### src/rtl/mem_access_unit.sv
// Memory stage of the RV32 pipeline: drives a req/ack data-memory port, formats store data and
// load results, stalls the pipe while an access is outstanding and registers the MEM/WB results.
module mem_access_unit #(
    parameter int unsigned ADDR_W  = 16,
    parameter int unsigned TIMEOUT = 15
) (
    input  logic              clk,
    input  logic              reset,
    input  logic              mem_re_M,
    input  logic              mem_we_M,
    input  logic              reg_we_M,
    input  logic [4:0]        rd_M,
    input  logic [31:0]       ALU_out_M,
    input  logic [31:0]       reg2_din_M,
    input  logic [2:0]        mem_read_type_M,
    input  logic [1:0]        mem_store_type_M,
    output logic              dmem_req,
    output logic              dmem_we,
    output logic [ADDR_W-1:0] dmem_addr,
    output logic [3:0]        dmem_be,
    output logic [31:0]       dmem_wdata,
    input  logic [31:0]       dmem_rdata,
    input  logic              dmem_ack,
    output logic              stall_M,
    output logic              reg_we_W,
    output logic [4:0]        rd_W,
    output logic [31:0]       ALU_out_W,
    output logic              misalign_W,
    output logic              bus_err_W
);

    typedef enum logic [0:0] {StIdle, StReq} state_e;

    localparam logic [7:0] CntLast = 8'(TIMEOUT - 1);

    state_e             state_q, state_d;
    logic [7:0]         cnt_q, cnt_d;
    logic               req_q, req_d;
    logic               we_q, we_d;
    logic [ADDR_W-1:0]  addr_q, addr_d;
    logic [3:0]         be_q, be_d;
    logic [31:0]        wdata_q, wdata_d;
    logic               reg_we_q, reg_we_d;
    logic [4:0]         rd_q, rd_d;
    logic [31:0]        alu_q, alu_d;
    logic               misalign_q, misalign_d;
    logic               bus_err_q, bus_err_d;

    logic        is_access, misaligned;
    logic [3:0]  st_be;
    logic [31:0] st_wdata, ld_data;
    logic [7:0]  ld_byte;
    logic [15:0] ld_half;

    // Access decode and data formatting; EX/MEM inputs stay frozen while stalled.
    always_comb begin
        is_access = mem_we_M | mem_re_M;
        misaligned = 1'b0;
        if (mem_we_M) begin
            unique case (mem_store_type_M)
                2'b00:   misaligned = 1'b0;
                2'b01:   misaligned = ALU_out_M[0];
                2'b10:   misaligned = |ALU_out_M[1:0];
                default: misaligned = 1'b1;
            endcase
        end else begin
            unique case (mem_read_type_M[1:0])
                2'b00:   misaligned = 1'b0;
                2'b01:   misaligned = ALU_out_M[0];
                default: misaligned = |ALU_out_M[1:0];
            endcase
        end

        st_be    = 4'b1111;
        st_wdata = reg2_din_M;
        unique case (mem_store_type_M)
            2'b00: begin
                st_be    = 4'b0001 << ALU_out_M[1:0];
                st_wdata = {4{reg2_din_M[7:0]}};
            end
            2'b01: begin
                st_be    = ALU_out_M[1] ? 4'b1100 : 4'b0011;
                st_wdata = {2{reg2_din_M[15:0]}};
            end
            default: ;
        endcase

        unique case (ALU_out_M[1:0])
            2'b00:   ld_byte = dmem_rdata[7:0];
            2'b01:   ld_byte = dmem_rdata[15:8];
            2'b10:   ld_byte = dmem_rdata[23:16];
            default: ld_byte = dmem_rdata[31:24];
        endcase
        ld_half = ALU_out_M[1] ? dmem_rdata[31:16] : dmem_rdata[15:0];
        unique case (mem_read_type_M)
            3'b000:  ld_data = {{24{ld_byte[7]}}, ld_byte};
            3'b001:  ld_data = {{16{ld_half[15]}}, ld_half};
            3'b100:  ld_data = {24'h0, ld_byte};
            3'b101:  ld_data = {16'h0, ld_half};
            default: ld_data = dmem_rdata;
        endcase
    end

    always_comb begin
        state_d    = state_q;
        cnt_d      = cnt_q;
        req_d      = req_q;
        we_d       = we_q;
        addr_d     = addr_q;
        be_d       = be_q;
        wdata_d    = wdata_q;
        reg_we_d   = reg_we_q;
        rd_d       = rd_q;
        alu_d      = alu_q;
        misalign_d = 1'b0;
        bus_err_d  = 1'b0;
        stall_M    = 1'b0;

        unique case (state_q)
            StIdle: begin
                if (!is_access) begin
                    reg_we_d = reg_we_M;
                    rd_d     = rd_M;
                    alu_d    = ALU_out_M;
                end else if (misaligned) begin
                    reg_we_d   = 1'b0;
                    misalign_d = 1'b1;
                end else begin
                    stall_M  = 1'b1;
                    state_d  = StReq;
                    req_d    = 1'b1;
                    we_d     = mem_we_M;
                    addr_d   = {ALU_out_M[ADDR_W-1:2], 2'b00};
                    be_d     = mem_we_M ? st_be : 4'b1111;
                    wdata_d  = mem_we_M ? st_wdata : 32'h0;
                    reg_we_d = 1'b0;
                    cnt_d    = 8'h0;
                end
            end
            StReq: begin
                if (dmem_ack) begin
                    state_d = StIdle;
                    req_d   = 1'b0;
                    if (we_q) begin
                        reg_we_d = 1'b0;
                    end else begin
                        reg_we_d = reg_we_M;
                        rd_d     = rd_M;
                        alu_d    = ld_data;
                    end
                end else if (cnt_q == CntLast) begin
                    // Abort releases the stall so the faulting instruction leaves the stage.
                    state_d   = StIdle;
                    req_d     = 1'b0;
                    bus_err_d = 1'b1;
                    reg_we_d  = 1'b0;
                end else begin
                    stall_M = 1'b1;
                    cnt_d   = cnt_q + 8'h1;
                end
            end
            default: state_d = StIdle;
        endcase
    end

    always_ff @(posedge clk) begin
        if (reset) begin
            state_q    <= StIdle;
            cnt_q      <= 8'h0;
            req_q      <= 1'b0;
            we_q       <= 1'b0;
            addr_q     <= '0;
            be_q       <= 4'h0;
            wdata_q    <= 32'h0;
            reg_we_q   <= 1'b0;
            rd_q       <= 5'h0;
            alu_q      <= 32'h0;
            misalign_q <= 1'b0;
            bus_err_q  <= 1'b0;
        end else begin
            state_q    <= state_d;
            cnt_q      <= cnt_d;
            req_q      <= req_d;
            we_q       <= we_d;
            addr_q     <= addr_d;
            be_q       <= be_d;
            wdata_q    <= wdata_d;
            reg_we_q   <= reg_we_d;
            rd_q       <= rd_d;
            alu_q      <= alu_d;
            misalign_q <= misalign_d;
            bus_err_q  <= bus_err_d;
        end
    end

    assign dmem_req   = req_q;
    assign dmem_we    = we_q;
    assign dmem_addr  = addr_q;
    assign dmem_be    = be_q;
    assign dmem_wdata = wdata_q;
    assign reg_we_W   = reg_we_q;
    assign rd_W       = rd_q;
    assign ALU_out_W  = alu_q;
    assign misalign_W = misalign_q;
    assign bus_err_W  = bus_err_q;

endmodule

### config.mk
export PLATFORM = asap7
export DESIGN_NAME = mem_access_unit
export DESIGN_NICKNAME = d
export VERILOG_FILES = /design/src/rtl/mem_access_unit.sv
export SDC_FILE = /design/constraint.sdc
export NUM_CORES = 1
export LEC_CHECK = 0
export ABC_AREA = 1
export BUFFER_PORTS_ARGS = -buffer_cell BUFx2_ASAP7_75t_R
export CORE_ASPECT_RATIO = 0.8
export CORE_MARGIN = 1
export CORE_UTILIZATION = 49
export CORNER = TC
export CTS_CLUSTER_SIZE = 16
export DETAILED_ROUTE_END_ITERATION = 12
export PLACE_DENSITY = 0.82
export SKIP_CTS_REPAIR_TIMING = 1
export SYNTH_ARGS = -nofsm -noshare
export SYNTH_HDL_FRONTEND = slang
export SYNTH_SLANG_ARGS = --single-unit
### constraint.sdc
# times in ps, capacitances in fF
create_clock -name clk -period 370 [get_ports clk]
set_input_delay 111 -clock clk [delete_from_list [all_inputs] [get_ports clk]]
set_output_delay 111 -clock clk [all_outputs]
set_load 2 [all_outputs]
==> impl_metrics.toml, run 1 <==
[sta]
rsz0062_at_grt = "true"
hold_viol_final = 0
min_period_ps = 370
finalHoldWorstSlack_ps = 51.8
setup_violations = 0
fin_worst_skew_ps = 5.80
slew_viol_final = 0
fmax_mhz = 2700
timing.setup.tns_ps = 0
fin_crit_sh = 1.00
relSlewSlack = 0.477
max_slew.worst_pin.slew_ps = 167

[min_path]
min_path_cells = 1
worstHoldStart = "dmem_be[1]"
hold_path_class = "register to register"
hold_path_end = "dmem_be[1]"

[setup_path]
critPathMaxFanout = 4
crit_required_ps = 259
timing.rr.end = "ALU_out_W[14]"
crit_type = "register to output pin"
r2r_cells = 8
startpoint_type = "register"
cp_data_arrival_time_ps = 259
cp-startpoint = "cnt_q[2]"
cp-end-kind = "output pin"
regToRegStartpoint = "state_q"
r2r_slack_ps = 48

[clocking]
cts_root_buf = "BUFx4"
cts.sinks = 101
clk_latency_ps = 68
clk_pin_slew_ps = 31
cts_tree = "done"
htree_levels = 3
cts_made_buffers = 9
ctsLongestPathBuffers = 2

[finish]
drive_gt1_frac = 0.358
diodes = 0
fill_cells = 1055
nets = 1091
area_delta_synth_final_pct = 19.9

[placed_design]
finalWeightedCongestion = 0.587
port-buffer-count = 204
hpwlAfterDp_um = 1710

[logic_synthesis]
ys_seq_area_frac = 0.316
syn_area_per_cell_sq_um = 0.119
yosys.cell_types.count = 31
synth-async-reset-ratio = 0
synth_flop_cell = "DFFHQNx1"
synth_area_sq_um = 93.1
synth-seq-cells = 101
syn_inst = 785
yosysWarnings = 1

[power_and_ir_drop]
netSwitchingPower_uw = 289
powerDensity_nw_per_um2 = 7840
clockPowerShare = 0.271
peakVddDrop_uv = 2870
leakage_nw = 94.2
p_comb_frac = 0.306
p_int_uw = 587
seq_power_share = 0.423
swShare = 0.330

[drt]
drc_errors = 0
routed_wirelength_um = 2180
post_drt_wl_per_cell_um = 2.03
dr.pass1.iters = 2
ant_nets = 0
drt_iter0_markers = 102
vias = 7404
via_per_inst = 6.89

[global_route]
grt_max_degree = 55
grt_first_pass_wirelength_um = 3390
grt_overflow_total = 0
grtUsageTotal = 0.105
first_global_vias = 6871

[status]
status = "complete, no violations"

[flow_run]
drv_cap = 0

[floorplan]
dieArea_sq_um = 249
core_sq_um = 186
dieWidth_um = 17.4
start_util = 0.500
io_pins = 207
die_y_um = 14.3
fp-row-count = 45
-- per-stage QoR --
stage               area, sq um  total power, mW   util  worst slack [ps]  cells
finish                      112            0.875  0.599             0.163   1074
global route                112            0.901  0.599             -12.3   1074
CTS                         111            0.878  0.598             -25.6   1071
detailed placement          109            0.652  0.585            -0.386   1055
global placement            109            0.650  0.585            -0.540   1055
floorplan                  93.2            0.581      -              1.49    786
-- placed cells by master, fill, tap and decap left out, drive strengths merged --
cell and instances:
OR3 2, INV 141, AOI221 4, AND3 11, OAI21 48, OAI22 2
NAND3 31, DFFHQN 101, BUF 251, AO21 64, AND2 36, OA21 45
AO22 5, AOI211 8, TIELO 2, NOR3 1, AOI22 1, NOR2 36
AOI21 110, AND5 1, XOR2 3, NAND2 76, AO221 4, AND4 1
-- worst max-delay path by stage --
| stage | to | cells past startpoint |
|---|---|---|
| floorplan | stall_M | 8 |
| global placement | stall_M | 8 |
| detailed placement | stall_M | 8 |
| CTS | stall_M | 7 |
| global route | stall_M | 6 |
| finish | stall_M | 6 |
-- sequential cells by signal (all words and copies together) (netlist names), 4 cells and up --
name,cells
ALU_out_W,32
dmem_wdata,32
dmem_addr,14
cnt_q,8
rd_W,5
dmem_be,4
-- power groups by stage --
| stage | Combinational, mW | Sequential (mW) | Clock (mW) |
|---|---|---|---|
| after global placement | 0.265 | 0.385 | 0 |
| final | 0.268 | 0.371 | 0.237 |
| after CTS | 0.268 | 0.371 | 0.239 |
| after global routing | 0.281 | 0.372 | 0.249 |
| after floorplan | 0.198 | 0.383 | 0 |
| after detailed placement | 0.267 | 0.385 | 0 |
-- layer usage --
metal	part of all wire	track usage	wire length, um
M2	0.39	0.251	842
M3	0.43	0.185	946
M4	0.10	0.0298	229
M5	0.076	0.0526	165
M6	0	0	0
M7	0	0	0
-- synthesized netlist by cell type, types with 4 or more instances --
cell      instances  area share
AND2x2           36       0.034
AND3x1           11       0.010
AO21x1           64       0.060
AO221x1           4      0.0063
AO22x1            5      0.0070
AOI211x1          8       0.015
AOI21x1         110        0.14
AOI221x1          4      0.0088
BUFx2            37       0.029
BUFx3             9      0.0085
BUFx4f            5      0.0063
BUFx6f            5      0.0078
DFFHQNx1        101        0.32
INVx1           131       0.062
INVx2             6      0.0038
NAND2x1          74       0.070
NAND3x1          31       0.053
NOR2x1           34       0.032
OA21x2           45       0.049
OAI21x1          48       0.060
-- critical path: stages (launching register included) --
cell	delay, ps
DFFHQNx1	69
NOR2x1	25
AND3x1	31
AOI21x1	14
INVx2	13
OAI21x1	14
BUFx3	24
-- logic make-up (layout without fill, tap and decap cells) --
family | Yosys count | count (layout) | synth area share
other | 1 | 2 | 0.000470
buffers and inverters | 194 | 392 | 0.118
DFF | 101 | 101 | 0.316
xor gates and xnor gates | 3 | 3 | 0.00517
AOI/OAI and AO/OA | 291 | 291 | 0.349
and+or+nand+nor | 195 | 195 | 0.211
-- area by class of cell --
cell class | count | area [sq um] | area share
clock buffer | 13 | 2.11 | 0.0189
tap | 90 | 2.62 | 0.0235
timing repair buffer | 238 | 18.2 | 0.163
clock inverter | 3 | 0.321 | 0.00287
sequential | 101 | 29.5 | 0.264
multi-input combinational | 489 | 52.7 | 0.472
tie | 2 | 0.0875 | 0.000783
inverter | 138 | 6.18 | 0.0554
Power figures use the tool's default switching activity.
==> run 2: changes to the inputs <==
RECOVER_POWER = 50   (was unset)
==> impl_metrics.toml, run 2 (synthesis gave the netlist of run 1 again) <==
[clocking]
clk_pin_slew_ps = 28
htree_levels = 3
cts_root_buf = "BUFx4"
clk_latency_ps = 68
ctsLongestPathBuffers = 2
cts_tree = "done"
cts.sinks = 101
cts_made_buffers = 9

[global_route]
grtUsageTotal = 0.105
grt_overflow_total = 0
grt_first_pass_wirelength_um = 3390
first_global_vias = 6871
grt_max_degree = 55

[finish]
final_cell_mix = "BUFx2, INVx1, AOI21x1, DFFHQNx1, NAND2x1"
design_area_sq_um = 112
final_common_cell = "BUFx2"
seq_area_sq_um = 29.5
fill_cells = 1055
nets = 1091
area_delta_synth_final_pct = 19.9
multi_input_area_sq_um = 52.7
drive_gt1_frac = 0.357
diodes = 0

[setup_path]
r2r_cells = 8
crit_type = "input pin to output pin"
endpoint = "stall_M"
timing.rr.end = "ALU_out_W[14]"
regToRegStartpoint = "state_q"
crit_required_ps = 259
cp-startpoint = "mem_read_type_M[1]"
critPathMaxFanout = 3
cp-end-kind = "output pin"
startpoint_type = "input pin"
r2r_slack_ps = 48
cp_data_arrival_time_ps = 260

[sta]
slew_viol_final = 0
rsz0062_at_grt = "true"
fmax_mhz = 2700
hold_viol_final = 0
setup_violations = 1
relSlewSlack = 0.477
max_slew.worst_pin.slew_ps = 167
fin_worst_skew_ps = 5.80
fin_crit_sh = 1.00
worst_slack_ps = -0.973
min_period_ps = 371
finalHoldWorstSlack_ps = 51.8
timing.setup.tns_ps = -0.973

[min_path]
hold_path_class = "register to register"

[power_and_ir_drop]
leakage_nw = 94.1
powerDensity_nw_per_um2 = 7840
fin_total_pwr_uw = 875
peakVddDrop_uv = 2870

[drt]
via_per_inst = 6.89
drt-m2-wl_um = 842
routed_wirelength_um = 2180
dr_wl_m3_um = 946
vias = 7404
ant_nets = 0
drc_errors = 0
post_drt_wl_per_cell_um = 2.03
drt_iter0_markers = 102
dr.pass1.iters = 2
wl_m4_um = 229

[floorplan]
fp-row-count = 45
dieArea_sq_um = 249
die_y_um = 14.3
core_sq_um = 186
io_pins = 207
dieWidth_um = 17.4
start_util = 0.500

[placed_design]
port-buffer-count = 204
finalWeightedCongestion = 0.587
hpwlAfterDp_um = 1710
place_ws_ps = -0.386
placed_cell_area_sq_um = 109

[status]
violations = "setup timing"
status = "finished, violations left"

[flow_run]
drv_cap = 0
## run 2: changes by cell type in the layout (fill, tap and decap cells not counted)
cell / before / now
BUFx2: 202 / 203
BUFx3: 30 / 29
INVx1: 129 / 130
INVx2: 8 / 7
## run 2: cell type report
type                       count  area share
timing repair buffer         238       0.163
multi-input combinational    489       0.472
inverter                     138      0.0552
clock inverter                 3     0.00287
tap                           90      0.0235
sequential                   101       0.264
tie                            2    0.000783
clock buffer                  13      0.0189
## run 2: critical path, cell delays in order
cell and delay (ps):
BUFx2 21, INVx1 14, OA21x2 24, INVx1 9, NAND2x1 13, OAI21x1 22
OAI21x1 21, BUFx3 23
## run 2: report_power, final
part	leakage, nW	total (mW)	switching (mW)	internal (mW)
clock	3.36	0.237	0.118	0.119
combinational	68.1	0.268	0.159	0.109
sequential	22.7	0.371	0.0118	0.359
total	94.1	0.875	0.289	0.587
## run 2: per-stage QoR
stage,utilization,cells
floorplan,-,786
global placement,0.585,1055
detailed placement,0.585,1055
CTS,0.598,1071
global route,0.599,1074
finish,0.599,1074
## run 2: metal layers
| layer | GRT usage | vias up |
|---|---|---|
| M6 | 0 | 0 |
| M5 | 0.0526 | 2 |
| M2 | 0.251 | 3830 |
| M4 | 0.0298 | 158 |
| M7 | 0 | - |
| M3 | 0.185 | 492 |
| M1 | - | 2922 |
## run 2: worst min path at each step
stage                       startpoint            to  slack, ps  cells past startpoint
after floorplan           dmem_addr[3]  dmem_addr[3]         51                      1
after global placement    dmem_addr[5]  dmem_addr[5]         53                      1
after detailed placement    dmem_be[1]    dmem_be[1]         53                      1
after CTS                   dmem_be[1]    dmem_be[1]         52                      1
after global routing             reset      cnt_q[2]         49                      2
final                       dmem_be[1]    dmem_be[1]         52                      1
